File: config.mk
export PLATFORM = ihp-sg13g2
export DESIGN_NAME = calib_sweep_fsm
export DESIGN_NICKNAME = d
export VERILOG_FILES = /design/src/rtl/calib_sweep_fsm.sv
export SDC_FILE = /design/constraint.sdc
export NUM_CORES = 1
export LEC_CHECK = 0
export BUFFER_PORTS_ARGS = -buffer_cell sg13g2_buf_1
export CAP_MARGIN = 20
export CORE_MARGIN = 30
export CORE_UTILIZATION = 30
export CTS_CLUSTER_DIAMETER = 80
export DETAILED_ROUTE_END_ITERATION = 8
export PLACE_DENSITY = 0.5
export REMOVE_ABC_BUFFERS = 1
export SYNTH_ARGS = -nofsm -noshare
export SYNTH_HDL_FRONTEND = slang
export SYNTH_SLANG_ARGS = --single-unit
export TNS_END_PERCENT = 1
File: constraint.sdc
create_clock -name CLK -period 4.2 [get_ports CLK]
set_input_delay 0.84 -clock CLK [delete_from_list [all_inputs] [get_ports CLK]]
set_output_delay 0.84 -clock CLK [all_outputs]
set_load 0.005 [all_outputs]
File: src/rtl/calib_sweep_fsm.sv
// calib_sweep_fsm
//   Runs the tracker's calibration sweep: horizontal sweep, settle gap,
//   vertical sweep, settle gap, then publishes the servo positions that
//   produced the highest light reading.
//
// Ports
//   CLK, RST       clock, synchronous active-high reset
//   START, ABORT   level requests from the mode FSM
//   CNT_L, CNT_U   horizontal / vertical sweep counter running
//   LIGHT          current light level (unsigned)
//   POS_H, POS_V   current servo positions
//   HS, VS         horizontal / vertical sweep enables
//   BUSY           high outside IDLE and FAULT
//   DONE           one-cycle completion pulse
//   ERR            high while in FAULT
//   BEST_H, BEST_V best positions from the last completed run
module calib_sweep_fsm #(
  parameter int unsigned LW      = 10,
  parameter int unsigned PW      = 8,
  parameter int unsigned GAP     = 16,
  parameter int unsigned TIMEOUT = 4096
) (
  input  logic          CLK,
  input  logic          RST,
  input  logic          START,
  input  logic          ABORT,
  input  logic          CNT_L,
  input  logic          CNT_U,
  input  logic [LW-1:0] LIGHT,
  input  logic [PW-1:0] POS_H,
  input  logic [PW-1:0] POS_V,
  output logic          HS,
  output logic          VS,
  output logic          BUSY,
  output logic          DONE,
  output logic          ERR,
  output logic [PW-1:0] BEST_H,
  output logic [PW-1:0] BEST_V
);

  localparam int unsigned TW = (TIMEOUT > 1) ? $clog2(TIMEOUT) : 1;
  localparam int unsigned GW = (GAP > 1) ? $clog2(GAP) : 1;
  localparam logic [TW-1:0] T_LAST = TW'(TIMEOUT - 1);
  localparam logic [GW-1:0] G_LAST = GW'(GAP - 1);

  typedef enum logic [2:0] {
    S_IDLE,
    S_H_SWEEP,
    S_H_GAP,
    S_V_SWEEP,
    S_V_GAP,
    S_FIN,
    S_FAULT
  } state_t;

  state_t        state;
  state_t        next_state;
  logic [LW-1:0] best_light;
  logic [PW-1:0] best_h;
  logic [PW-1:0] best_v;
  logic          seen;
  logic [TW-1:0] tcnt;
  logic [GW-1:0] gcnt;
  logic          cnt_en;
  logic          sweep_done;

  // State register
  always_ff @(posedge CLK) begin
    if (RST) begin
      state <= S_IDLE;
    end else begin
      state <= next_state;
    end
  end

  // Next-state logic; a completing sweep takes precedence over the timeout
  always_comb begin
    next_state = state;
    cnt_en     = 1'b0;
    sweep_done = 1'b0;
    case (state)
      S_IDLE: begin
        if (START) next_state = S_H_SWEEP;
      end
      S_H_SWEEP: begin
        cnt_en     = CNT_L;
        sweep_done = seen & ~CNT_L;
        if (sweep_done)        next_state = S_H_GAP;
        else if (tcnt == T_LAST) next_state = S_FAULT;
      end
      S_H_GAP: begin
        if (gcnt == G_LAST) next_state = S_V_SWEEP;
      end
      S_V_SWEEP: begin
        cnt_en     = CNT_U;
        sweep_done = seen & ~CNT_U;
        if (sweep_done)        next_state = S_V_GAP;
        else if (tcnt == T_LAST) next_state = S_FAULT;
      end
      S_V_GAP: begin
        if (gcnt == G_LAST) next_state = S_FIN;
      end
      S_FIN:   next_state = S_IDLE;
      S_FAULT: next_state = S_FAULT;
      default: next_state = S_IDLE;
    endcase
    if (ABORT) next_state = S_IDLE;
  end

  // Sweep tracking, timeout and gap counters
  always_ff @(posedge CLK) begin
    if (RST) begin
      best_light <= '0;
      best_h     <= '0;
      best_v     <= '0;
      seen       <= 1'b0;
      tcnt       <= '0;
      gcnt       <= '0;
    end else begin
      case (state)
        S_IDLE: begin
          if (next_state == S_H_SWEEP) begin
            best_light <= '0;
            best_h     <= '0;
            seen       <= 1'b0;
            tcnt       <= '0;
          end
        end
        S_H_SWEEP, S_V_SWEEP: begin
          tcnt <= tcnt + 1'b1;
          if (cnt_en) begin
            seen <= 1'b1;
            // strict compare: on ties the earliest position is kept
            if (LIGHT > best_light) begin
              best_light <= LIGHT;
              if (state == S_H_SWEEP) best_h <= POS_H;
              else                    best_v <= POS_V;
            end
          end
          if (sweep_done) begin
            tcnt <= '0;
            gcnt <= '0;
          end
        end
        S_H_GAP: begin
          gcnt <= gcnt + 1'b1;
          if (next_state == S_V_SWEEP) begin
            best_light <= '0;
            best_v     <= '0;
            seen       <= 1'b0;
            tcnt       <= '0;
          end
        end
        S_V_GAP: gcnt <= gcnt + 1'b1;
        default: ;
      endcase
    end
  end

  // Registered outputs, decoded from the state being entered
  always_ff @(posedge CLK) begin
    if (RST) begin
      HS     <= 1'b0;
      VS     <= 1'b0;
      BUSY   <= 1'b0;
      DONE   <= 1'b0;
      ERR    <= 1'b0;
      BEST_H <= '0;
      BEST_V <= '0;
    end else begin
      HS   <= (next_state == S_H_SWEEP);
      VS   <= (next_state == S_V_SWEEP);
      BUSY <= (next_state != S_IDLE) && (next_state != S_FAULT);
      DONE <= (next_state == S_FIN);
      ERR  <= (next_state == S_FAULT);
      if (next_state == S_FIN) begin
        BEST_H <= best_h;
        BEST_V <= best_v;
      end
    end
  end

endmodule
# ---- Word level (Yosys, flattened, before mapping)
# Index checks and enable logic that the tools add are counted.
dict set report word_totals {
  ff_bits 67
  latch_bits 0
  mem_bits_rw 0
  romBits 0
  in_bits 32
  out_inout_bits 21
  word_cells 90
  mem_count 0
}
dict set report op_classes {
  n_addsub 2
  n_mul 0
  n_div 0
  order_cmp 1
  n_eq_ne 19
  shifts 0
  n_mux 35
  bitwise_logic 4
  n_reduce_logical 15
}
# cell n
set ops {}
lappend ops {{8-bit two-way mux} 8}
lappend ops {{10-bit two-way mux} 4}
lappend ops {{12-bit two-way mux} 3}
lappend ops {{12-bit case mux with 3 select lines} 1}
lappend ops {{8-bit case mux with 2 select lines} 2}
lappend ops {{10-bit case mux with 3 select lines} 1}
lappend ops {{3-bit two-way mux} 7}
lappend ops {{3-bit case mux with 6 select lines} 1}
lappend ops {{5-bit AND reduction} 3}
lappend ops {{2-bit != test, second input constant} 7}
lappend ops {{12-bit by 1-bit adder with 12-bit output, second input constant} 1}
lappend ops {{12-bit == test, second input constant} 1}
lappend ops {{3-bit == test, second input constant} 4}
lappend ops {{10-bit > comparator} 1}
lappend ops {{3-bit by 2-bit == test with 1-bit output, second input constant} 3}
lappend ops {{4-bit case mux with 2 select lines} 1}
lappend ops {{3-bit by 1-bit == test with 1-bit output, second input constant} 2}
lappend ops {{2-bit nonzero test} 3}
lappend ops {{3-bit nonzero test} 2}
lappend ops {{4-bit by 1-bit adder with 4-bit output, second input constant} 1}
lappend ops {{4-bit == test, second input constant} 1}
lappend ops {{4-bit two-way mux} 1}
lappend ops {{1-bit case mux with 2 select lines} 2}
lappend ops {{4-bit AND reduction} 1}
lappend ops {{other kinds (10)} 15}

# ---- Longest topological paths before layout
# Gate-level depths: netlist (run 1).
dict set report depth {
  word_depth 8
  mapped_depth 10
  depth_no_buf 7
}

# ---- Worst setup path after synthesis (run 1)
# No wires, ideal clock.
dict set report synth_path {
  path_type {in2reg}
  startpoint {input port CNT_L}
  endpoint {register best_light[5]}
  setup_time_ps 122
  arrival_time_ps 1872
  required_time_ps 4078
  path_slack_ps 2206
  path_stages 8
  cell_sequence {mux2_1 o21ai_1 a21o_2 a21oi_2 a221oi_1 buf_2 nand2b_2 mux2_1}
}
dict set report synth_between {
  elab_chain_cells 8
  elab_cells_between_ends 12
  cone_classes {eq/ne (5); mux (4); bitwise (2); reduce/logical (1)}
}
# element line
set synth_lines {}
lappend synth_lines {{start, declared} 27} ;# input logic CNT_L,
lappend synth_lines {{1-bit inverter} 87} ;# sweep_done = seen & ~CNT_L;
lappend synth_lines {{1-bit bitwise AND} 87}
lappend synth_lines {{3-bit two-way mux} 88} ;# if (sweep_done) next_state = S_H_GAP;
lappend synth_lines {{3-bit case mux with 6 select lines} 81} ;# case (state)
lappend synth_lines {{3-bit two-way mux} 107} ;# if (ABORT) next_state = S_IDLE;
lappend synth_lines {{3-bit by 1-bit == test with 1-bit output / 3-bit by 2-bit == test with 1-bit output (equally long branches)} {122, 147}}
lappend synth_lines {{2-bit != test (no source line)} --}
lappend synth_lines {{5-bit AND reduction (no source line) *} --}
lappend synth_lines {{end signal, assigned} 113} ;# best_light <= '0;
lappend synth_lines {{end signal, assigned} 123} ;# best_light <= '0;
lappend synth_lines {{end signal, assigned} 135} ;# best_light <= LIGHT;
lappend synth_lines {{end, declared} 58} ;# logic [LW-1:0] best_light;
# Mark *: on every way between the ends. The rest lies on a longest branch, timed or not.
# A chain may end at the register's enable or synchronous reset.

# ---- Worst setup path after layout (run 1)
# Same ends and word-level chain as after synthesis.

==> summary.md, run 1 <==
| Metric | Value |
|---|---|
| Run status | complete, but fails checks |
| Failing checks | max-fanout violations |
| Finished Layout Cells | between 500 and 600 |
| Via density | 5.39 |
| Critical setup path kind | input port to flip-flop |
| Leading post-synthesis cells by cell area | dfrbpq_1 (52%), mux2_1 (6.0%), o21ai_1 (5.6%) |
| CTS Buffer Depth | 2 |
| Period utilization | between 50% and 60% |
| I/O pin count | 53 |
| Starting Density | slightly above 30% |
| Worst setup SP type | input port |
| Crit-path cells | buf_1, mux2_1, o21ai_1, a21o_2, a21oi_2, a221oi_1, nand2b_2, mux2_1 |
| Vias post-DR | approximately 2.8k |
| First-pass GRT wire length | 19.7 mm |
| Clock Skews | around 0.0048 ns |
| CTS tree | built |
| Cell mode on critical path | mux2_1 |
| Share of layout cells above drive strength 1 | 5.17% |
| Synth unique cells | 34 |
| Pin count of the biggest net entering global routing | 17 |
| Slowest cell on crit path | a221oi_1 |
| Yosys top cell area share | about half |
| Cells after synthesis | 370 |
| Yosys top cell by area | dfrbpq_1 |
| CTS Buf Count | 17 |
| DP Worst Slack | roughly 1.5 ns |
| Total track usage | between 4 and 5% |
| Fmax | 0.409 GHz |
| Reg2reg setup slack | between 2 and 2.5 ns |
| Placed Cells | slightly below 500 |
| Layout fillers | 1346 |
| Synthesized flop and latch total | 67 |
| Final Hold Fails | 0 |
| Antenna violations before repair | 0 |
| Nets | about 540 |
| Cts hold-fix bufs | 0 |
| Final setup viols | 0 |
| Tmin final | between 2 and 2.5 ns |
| Tightest Hold Check Type | flip-flop to flip-flop |
| Critical path buffers and inverters | 1 |
| TritonRoute pass-1 iters | 4 |
| Post-route ant nets | 0 |
| P per Cell Area | 220 mW/mm² |
| N_diodes | 0 |
| H-tree Lvls | 4 |
| Clk sink count | 67 |
| Worst Max-Slew Pin Slew | 0.670 ns |
| Core Area | 0.0208 mm² |
| CP endpoint kind | flip-flop |
| Max-fanout violation count | 1 |
| Post-CTS setup repair buffer count | 0 |
| Max stage delay on crit path | ~0.55 ns |
| Maxcap violations | 0 |
| Max VDD drop | 1.72 mV |
| Vias in the first global route | 3010 |
| Clk slew on worst S/H paths | 0.03 ns |
| CP top delay family | compound AO/OA/AOI/OAI gates |
| Residual DRC | 0 |
| Worst-skew pair later-pin latency | 0.29 ns |
| Yosys warning count | 1 |
| Critical-path maximum fanout | 8 |
| Tap cells | 0 |
| DRT iter0 DRCs | approximately 110 |
| Arrival time at the worst endpoint | 2.62 ns |
| Worst hold slack | about 0.29 ns |
| Post-synthesis sequential area ratio | 51.7% |
| Root buffer cell | buf_8 |
| Fin worst setup slack | 1.76 ns |
| Rows | 38 |
| Max-slew headroom | 73.3% |
| Critical Path RT | about 4.4 ns |
| Max Transition Viols Final | 0 |
| Synthesized area | about 0.0063 mm² |
| Syn-to-layout area delta | 25.6% |
| Leak | about 840 nW |
| Gr ovfl total | 0 |
| RSZ-0062 raised after global routing | false |
| Die area | roughly 0.042 mm² |
| Routed WL | 12.7 mm |
| Vert. Die Dim | between 200 and 250 µm |
| CTS resizes | 0 |
| GPL Wtd Cong | 0.542 |
| Setup TNS | 0 ns |
| Syn Area/Cell | 17.2 µm² |
| HPWL after detailed placement | 10.2 mm |
| WL per Instance | roughly 24 µm |
| Port bufs | 52 |
| Die width | 205 µm |
-- tightest hold or removal path, delay by kind of cell, from the launching register on --
family | cells | cell delay (ns)
flip-flops | 1 | 0.18
AO/OA/AOI/OAI | 1 | 0.05
AND/OR/NAND/NOR | 1 | 0.03
-- power by group --
| part | switching (mW) | internal (mW) |
|---|---|---|
| Clock | 0.238 | 0.578 |
| Combinational | 0.0398 | 0.0211 |
| Sequential | 0.00283 | 0.872 |
-- cell families after synthesis --
family	count (synthesis)	synth area share, %
other	1	0.114
AND/OR/NAND/NOR	168	24.1
XOR/XNOR	6	1.37
buffers and inverters	27	4.03
AO/OA/AOI/OAI	80	12.7
flip-flops	67	51.7
multiplexers	21	6.00
-- layer usage --
metal	vias up	track usage (%)	wire (µm)
Metal5	-	0	0
Metal4	0	0	90
Metal3	14	7.35	6240
Metal2	1245	9.54	6400
Metal1	1554	-	-
-- registers in the layout (all words and copies together) (netlist names) --
name and count:
ERR 1, BUSY 1, seen 1, best_v 8, best_light 10, HS 1
best_h 8, BEST_V 8, gcnt 4, state 3, BEST_H 8, tcnt 12
VS 1, DONE 1
-- cell usage in the layout, fill, tap and decap left out, drive strengths merged, types with 15 or more instances in the layout --
cell type	Yosys	layout
dfrbpq	67	67
nand2	27	27
o21ai	39	39
nand2b	15	15
mux2	21	21
nor2	29	29
a21oi	24	24
inv	10	23
and2	34	34
nor2b	19	19
buf	17	90
tiehi	1	67
-- path summary, 6_finish.rpt --
path | from | endpoint | cells after the start
max | CNT_L | best_light[5] | 8
min | gcnt[3] | gcnt[3] | 2
max reg2reg | tcnt[5] | best_light[5] | 7
min reg2reg | gcnt[3] | gcnt[3] | 2
-- cell usage after synthesis --
library cell / number
dfrbpq_1: 67
o21ai_1: 39
and2_1: 34
nor2_1: 28
nand2_1: 27
a21oi_1: 22
mux2_1: 21
nor2b_1: 18
nand3_1: 14
nand2b_1: 13
a21o_1: 10
inv_1: 10
nand4_1: 10
buf_1: 9
nand3b_1: 6
nor3_1: 5
a221oi_1: 4
buf_8: 4
xnor2_1: 4
and4_1: 3
buf_2: 3
a21oi_2: 2
a22oi_1: 2
nand2b_2: 2
nor3_2: 2
nor4_1: 2
xor2_1: 2
a21o_2: 1
buf_4: 1
nor2_2: 1
nor2b_2: 1
nor4_2: 1
or3_1: 1
tiehi: 1
-- layout make-up --
cell class / instances / area, µm² / share of cell area, %
flip-flops and latches: 67 / 3280 / 41.2
tie cells: 67 / 486 / 6.10
clock buffers: 17 / 749 / 9.39
multi-input cells: 275 / 2800 / 35.1
inverters: 10 / 54.4 / 0.682
clock inverters: 13 / 70.8 / 0.887
repair buffers: 73 / 530 / 6.64
-- metrics by stage --
stage / util, % / area (µm²) / power [mW]
finish: 38.3 / 7980 / 1.75
global route: 38.3 / 7980 / 1.80
CTS: 38.3 / 7980 / 1.77
detailed placement: 34.4 / 7160 / 0.943
global placement: 34.4 / 7160 / 0.943
floorplan: - / 6630 / 0.918
No activity file was read; power rests on OpenSTA's default activity.
==> inputs of run 2 (changes only) <==
Clock period 4.2 ns to 2.5 ns, I/O delays scaled along.
==> run 2 against run 1 <==
Against the previous run:
- the run still ends with max-fanout violations unresolved
- critical path type is now flip-flop to flip-flop
- sequential share of layout area barely moved
- clock skew is 0.0039 ns higher
- utilization hardly changed
- routed wire length shrank 0.30%
- sequential cell count is the same
- cell count up 0.19%
- clock power is 68% higher
- die area stayed put
- via count rose by 1.8%
- critical endpoint is now BEST_V[0]
- worst hold slack worse by 0.0035 ns
==> summary.md, run 2 (synthesis gave the netlist of run 1 again) <==
| Metric | Value |
|---|---|
| Run status | complete, but fails checks |
| Failing checks | max-fanout violations |
| Post-CTS setup repair buffer count | 0 |
| Max-fanout violation count | 1 |
| CTS resizes | 0 |
| Worst Max-Slew Pin Slew | between 0.5 and 0.6 ns |
| Reg area | about 0.0033 mm² |
| Post-route cell area | roughly 0.008 mm² |
| Reg2reg start | tcnt[0] |
| Metal3 Resource Use GR | just over 7% |
| Finished Layout Cells | between 500 and 600 |
| Placed Cells | 493 |
| N_diodes | 0 |
| Critical setup path kind | flip-flop to flip-flop |
| Clk slew on worst S/H paths | roughly 0.03 ns |
| Period utilization | between 70 and 80% |
| Critical path buffers and inverters | 1 |
| Total track usage | roughly 4.1% |
| CP endpoint kind | flip-flop |
| Rows | 38 |
| Post-route ant nets | 0 |
| Worst hold slack | 0.282 ns |
| Max VDD drop | between 4 and 5 mV |
| Critical-path maximum fanout | 8 |
| RSZ-0062 raised after global routing | false |
| Fmax | 0.525 GHz |
| Max stage delay on crit path | 0.27 ns |
| Most frequent cells in the layout | buf_1 (74), dfrbpq_1 (67), tiehi (67) |
| TritonRoute pass-1 iters | 4 |
| DRT iter0 DRCs | between 100 and 150 |
| Max Transition Viols Final | 0 |
| Final Hold Fails | 0 |
| Leak | 836 nW |
| Starting Density | a little under a third |
| WL per Instance | ~24 µm |
| Critical Path RT | approximately 2.7 ns |
| Clock Skews | approximately 0.0087 ns |
| H-tree Lvls | 4 |
| Root buffer cell | buf_8 |
| Reg2reg setup slack | just under 0.6 ns |
| Residual DRC | 0 |
| Slowest cell on crit path | nand3_1 |
| Vert. Die Dim | 205 µm |
| P per Cell Area | ~370 mW/mm² |
| First-pass GRT wire length | 19.3 mm |
| Die width | slightly above 200 µm |
| Tmin final | around 1.9 ns |
| Cts hold-fix bufs | 0 |
| DP Area | 0.00716 mm² |
| CP top delay family | simple AND/OR/NAND/NOR gates |
| HPWL after detailed placement | about 10 mm |
| Multi-input gate area in the final layout | roughly 0.0028 mm² |
| GPL Wtd Cong | between 0.5 and 0.6 |
| Die area | ~0.042 mm² |
| Commonest non-fill, non-tap cell in the layout | buf_1 |
| WHS Path Cells | 2 |
| Nets | 544 |
| Vias in the first global route | 2947 |
| Setup TNS | 0 ns |
| Max FFs per register | 12 |
| Gr ovfl total | 0 |
| CTS Buf Count | 17 |
| CTS Buffer Depth | 2 |
| Hold Startpoint | gcnt[3] |
| Largest Register | tcnt |
| Core Area | roughly 0.021 mm² |
| FF-to-FF path depth | 8 |
| Vias post-DR | about 2.9k |
| Share of layout cells above drive strength 1 | under 10% |
| Antenna violations before repair | 0 |
| Max-slew headroom | about four fifths |
| Worst setup SP type | flip-flop |
| Crit-path cells | nand3_1, nor3_1, nand2_1, o21ai_1, nand3b_1, buf_1, mux2_1, and2_1 |
| Tightest Hold Check Type | flip-flop to flip-flop |
| Syn-to-layout area delta | 25.8% |
| Routed WL | ~13 mm |
| Pin count of the biggest net entering global routing | 17 |
| Leading registers by flop count | tcnt (12), best_light (10) |
| Maxcap violations | 0 |
| Metal2 usage in global routing | 9.67% |
| Top Usage Layer GRT | Metal2 |
| Final setup viols | 0 |
| Arrival time at the worst endpoint | around 2.1 ns |
| Hold Crit Endpoint | gcnt[3] |
| Via density | approximately 5.5 |
| Worst-skew pair later-pin latency | about 0.30 ns |
| I/O pin count | 53 |
| Port bufs | 52 |
| Clk sink count | between 60 and 70 |
| Reg-to-reg endpoint | BEST_V[0] |
| CTS tree | built |
| Tap cells | 0 |
| Layout fillers | roughly 1.3k |
| Metal4 usage | 0% |
## run 2: cell count changes in the layout (fill, tap and decap cells not counted)
cell	previous run	this run
buf_1	73	74
## run 2: layout make-up
| class | count | share of cell area [%] |
|---|---|---|
| sequential | 67 | 41.1 |
| multi-input combinational | 275 | 35.1 |
| clock buffer | 17 | 9.39 |
| timing repair buffer | 74 | 6.73 |
| tie | 67 | 6.09 |
| clock inverter | 13 | 0.886 |
| inverter | 10 | 0.682 |
## run 2: routing by layer
metal	routed length (µm)	part of all wire, %	vias to the layer above
Metal1	-	-	1559
Metal2	6350	50	1260
Metal3	6080	48	45
Metal4	262	2.1	0
Metal5	0	0	-
## run 2: through the flow
step | power, mW | worst slack (ns) | util, %
6_report | 2.94 | 0.596 | 38.3
5_1_grt | 3.03 | 0.395 | 38.3
4_1_cts | 2.98 | 0.599 | 38.3
3_5_place_dp | 1.58 | 0.537 | 34.4
3_3_place_gp | 1.59 | 0.508 | 34.4
2_1_floorplan | 1.54 | 0.152 | -
## run 2: report_power, final
group | internal, mW | switching [mW] | total, mW
logic | 0.0354 | 0.0670 | 0.102
registers | 1.47 | 0.00428 | 1.47
clock network | 0.972 | 0.400 | 1.37
total | 2.47 | 0.472 | 2.94
## run 2: worst max-delay path by stage
stage,from,end,slack [ns],cells after the start
6_report,tcnt[0],BEST_V[0],0.60,8
5_1_grt,tcnt[0],BEST_V[0],0.40,8
4_1_cts,tcnt[0],BEST_V[5],0.60,8
3_5_place_dp,LIGHT[8],best_h[2],0.54,8
3_3_place_gp,LIGHT[8],best_h[2],0.51,8
2_1_floorplan,CNT_L,best_light[5],0.15,7
## run 2: worst register-to-register path: stages (launching register included)
cell	delay [ns]
dfrbpq_1	0.22
nand3_1	0.27
nor3_1	0.21
nand2_1	0.12
o21ai_1	0.18
nand3b_1	0.27
buf_1	0.25
mux2_1	0.19
and2_1	0.09
==> inputs of run 3 (changes only) <==
Settings changed: ABC_AREA set to 1, PLACE_DENSITY 0.5 to 0.51.
Clock period 2.5 ns to 1.6 ns, I/O delays scaled along.
==> run 3 against run 2 <==
Against the previous run:
- the run ends with max-fanout violations, negative setup slack unresolved
- design area rose by 11%
- synthesized cell count grew 19%
- sequential power up 60%
- setup slack got worse by 0.76 ns
- largest power group unchanged
==> summary.md, run 3 <==
| Metric | Value |
|---|---|
| Run status | complete, but fails checks |
| Failing checks | max-fanout violations, negative setup slack |
| GPL Wtd Cong | between 0.5 and 0.6 |
| Compound-gate portion of the synthesized area | 10.9% |
| Final setup viols | 58 |
| Critical Path RT | 1.77 ns |
| Post-layout util | roughly 43% |
| Clk sink count | 67 |
| Clock Skews | ~0.0052 ns |
| Slowest cell on crit path | dfrbpq_2 |
| Top cell types by occurrence after synthesis | nor2_1 (71), dfrbpq_1 (67), nand2_1 (59) |
| Period utilization | 110% |
| DRT iter0 DRCs | approximately 120 |
| Post-route ant nets | 0 |
| Cell mode on critical path | buf_1 |
| Reg power frac | approximately half |
| TritonRoute pass-1 iters | 4 |
| Max stage delay on crit path | around 0.19 ns |
| Finished Layout Cells | approximately 680 |
| Crit-path cells | nand2_2, nor3_2, nand4_1, buf_4, nor3_2, nand4_1, buf_1, buf_2, buf_1, buf_1, buf_1, buf_1, buf_1, buf_1, buf_1, buf_1, buf_1, nand3_1, a21oi_1 |
| Fmax | between 0.5 and 0.6 GHz |
| Worst hold slack | ~0.2 ns |
| Combinational share of power | approximately 6.3% |
| XOR/XNOR Fraction of Synth Area | 0% |
| Residual DRC | 0 |
| Root buffer cell | buf_8 |
| Leading post-synthesis cells by cell area | dfrbpq_1 (52%), nor2_1 (8.1%), nand2_1 (6.7%) |
| Int Pwr | about 4 mW |
| Vert. Die Dim | approximately 210 µm |
| Largest Register | tcnt |
| Worst setup SP type | flip-flop |
| Fin worst setup slack | -0.167 ns |
| Die area | about 0.042 mm² |
| CTS Buffer Depth | 2 |
| P per Cell Area | roughly 540 mW/mm² |
| Tap cells | 0 |
| Max-slew headroom | 92.1% |
| Setup TNS | -6.41 ns |
| Synthesized area | ~0.0064 mm² |
| First-pass GRT wire length | ~21 mm |
| Final Hold Fails | 0 |
| Max FFs per register | 12 |
| Worst Max-Slew Pin Slew | around 0.20 ns |
| Tmin final | about 1.8 ns |
| DP Area | between 0.007 and 0.008 mm² |
| Starting Density | a little under a third |
| Leak | between 700 and 800 nW |
| Vias post-DR | ~3.3k |
| CTS Buf Count | 17 |
| Synthesized flop and latch total | 67 |
| N_diodes | 0 |
| Sw Pwr | ~0.8 mW |
| Post-route cell area | 0.00888 mm² |
| I/O pin count | 53 |
| Port bufs | between 50 and 60 |
| Rows | 38 |
| Nets | 700 |
| Tightest Hold Check Type | input port to flip-flop |
| Commonest non-fill, non-tap cell in the layout | buf_1 |
| Max-fanout violation count | 1 |
| Vias in the first global route | between 3k and 4k |
| Sw frac | between 10% and 20% |
| Critical path buffers and inverters | 12 |
| Mux share of post-synthesis cell area | 0% |
| Main synth FF type | dfrbpq_1 |
| Cells after synthesis | roughly 440 |
| Cts hold-fix bufs | 0 |
| Yosys warning count | 1 |
| Max Transition Viols Final | 0 |
| Leading registers by flop count | tcnt (12), best_light (10) |
| Synth unique cells | 25 |
| Yosys top cell by area | dfrbpq_1 |
| Maxcap violations | 0 |
| Most frequent cell after synthesis | nor2_1 |
| Antenna violations before repair | 0 |
| Clk network pwr share | 44.7% |
| CP top delay family | buffers and inverters |
| DP Worst Slack | -0.183 ns |
| Simple-gate share of the synthesized area | approximately 30% |
| Total track usage | under 10% |
| Syn-to-layout area delta | 39.7% |
| RSZ-0062 raised after global routing | true |
| Syn Area/Cell | 14.4 µm² |
| Routed WL | between 10 and 15 mm |
| Overall power | about 4.8 mW |
| CP endpoint kind | flip-flop |
| Largest family of logic cells by synthesized area | simple AND/OR/NAND/NOR gates |
| Max VDD drop | roughly 14 mV |
| Pin count of the biggest net entering global routing | 17 |
| Critical setup path kind | flip-flop to flip-flop |
| Gr ovfl total | 0 |
| Worst-skew pair later-pin latency | around 0.30 ns |
| Via density | between 4 and 5 |
| Post-synthesis sequential area ratio | 51.6% |
| Share of layout cells above drive strength 1 | 13.1% |
| Critical-path maximum fanout | 2 |
| CTS tree | built |
| H-tree Lvls | 4 |
| HPWL after detailed placement | between 10 and 15 mm |
| Die width | slightly above 200 µm |
| Most frequent cells in the layout | buf_1 (139), tiehi (67), inv_1 (66) |
| Core Area | between 0.02 and 0.025 mm² |
| Yosys top cell area share | slightly above 50% |
| Clk slew on worst S/H paths | around 0.030 ns |
| Arrival time at the worst endpoint | 1.94 ns |
| Placed Cells | 631 |
| WL per Instance | between 15 and 20 µm |
run 3: final cells by class:
class	instances	area [µm²]
multi-input combinational	300	2680
fill	1306	11900
clock inverter	13	70.8
tie	67	486
timing repair buffer	157	1280
clock buffer	17	749
sequential	67	3290
inverter	58	325
run 3: tightest hold or removal path, stage by stage:
cell and delay (ns):
buf_1 0.05, a21oi_1 0.06, nor3_1 0.03
run 3: worst paths after layout:
| kind | from | end | slack, ns | cells after the start |
|---|---|---|---|---|
| setup / recovery | tcnt[0] | tcnt[11] | -0.17 | 19 |
| hold / removal | POS_V[6] | best_v[6] | 0.20 | 3 |
| setup reg to reg | tcnt[0] | tcnt[11] | -0.17 | 19 |
| hold reg to reg | BEST_H[0] | BEST_H[0] | 0.28 | 2 |
run 3: routing by layer:
layer / global-route usage (%) / up-vias / wire [µm]
Metal5: 0 / - / 0
Metal4: 0 / 0 / 197
Metal3: 7.18 / 48 / 5860
Metal2: 11.1 / 1406 / 7480
Metal1: - / 1868 / -
run 3: cells by family after synthesis:
| family | count (synthesis) |
|---|---|
| and+or+nand+nor | 226 |
| AOI/OAI and AO/OA | 74 |
| buffers and inverters | 74 |
| DFF | 67 |
| other | 1 |
run 3: repair_timing:
item / in CTS / in global routing
pin swaps: 13 / 9
gates resized for setup: 19 / 13
setup buffers: 16 / 5
setup endpoints to repair: 56 / 58
run 3: power by group through the flow:
stage	combinational [mW]	clock (mW)	sequential, mW
floorplan	0.161	0	2.36
global placement	0.278	0	2.36
detailed placement	0.282	0	2.37
CTS	0.297	2.19	2.35
global route	0.342	2.26	2.35
finish	0.302	2.14	2.35
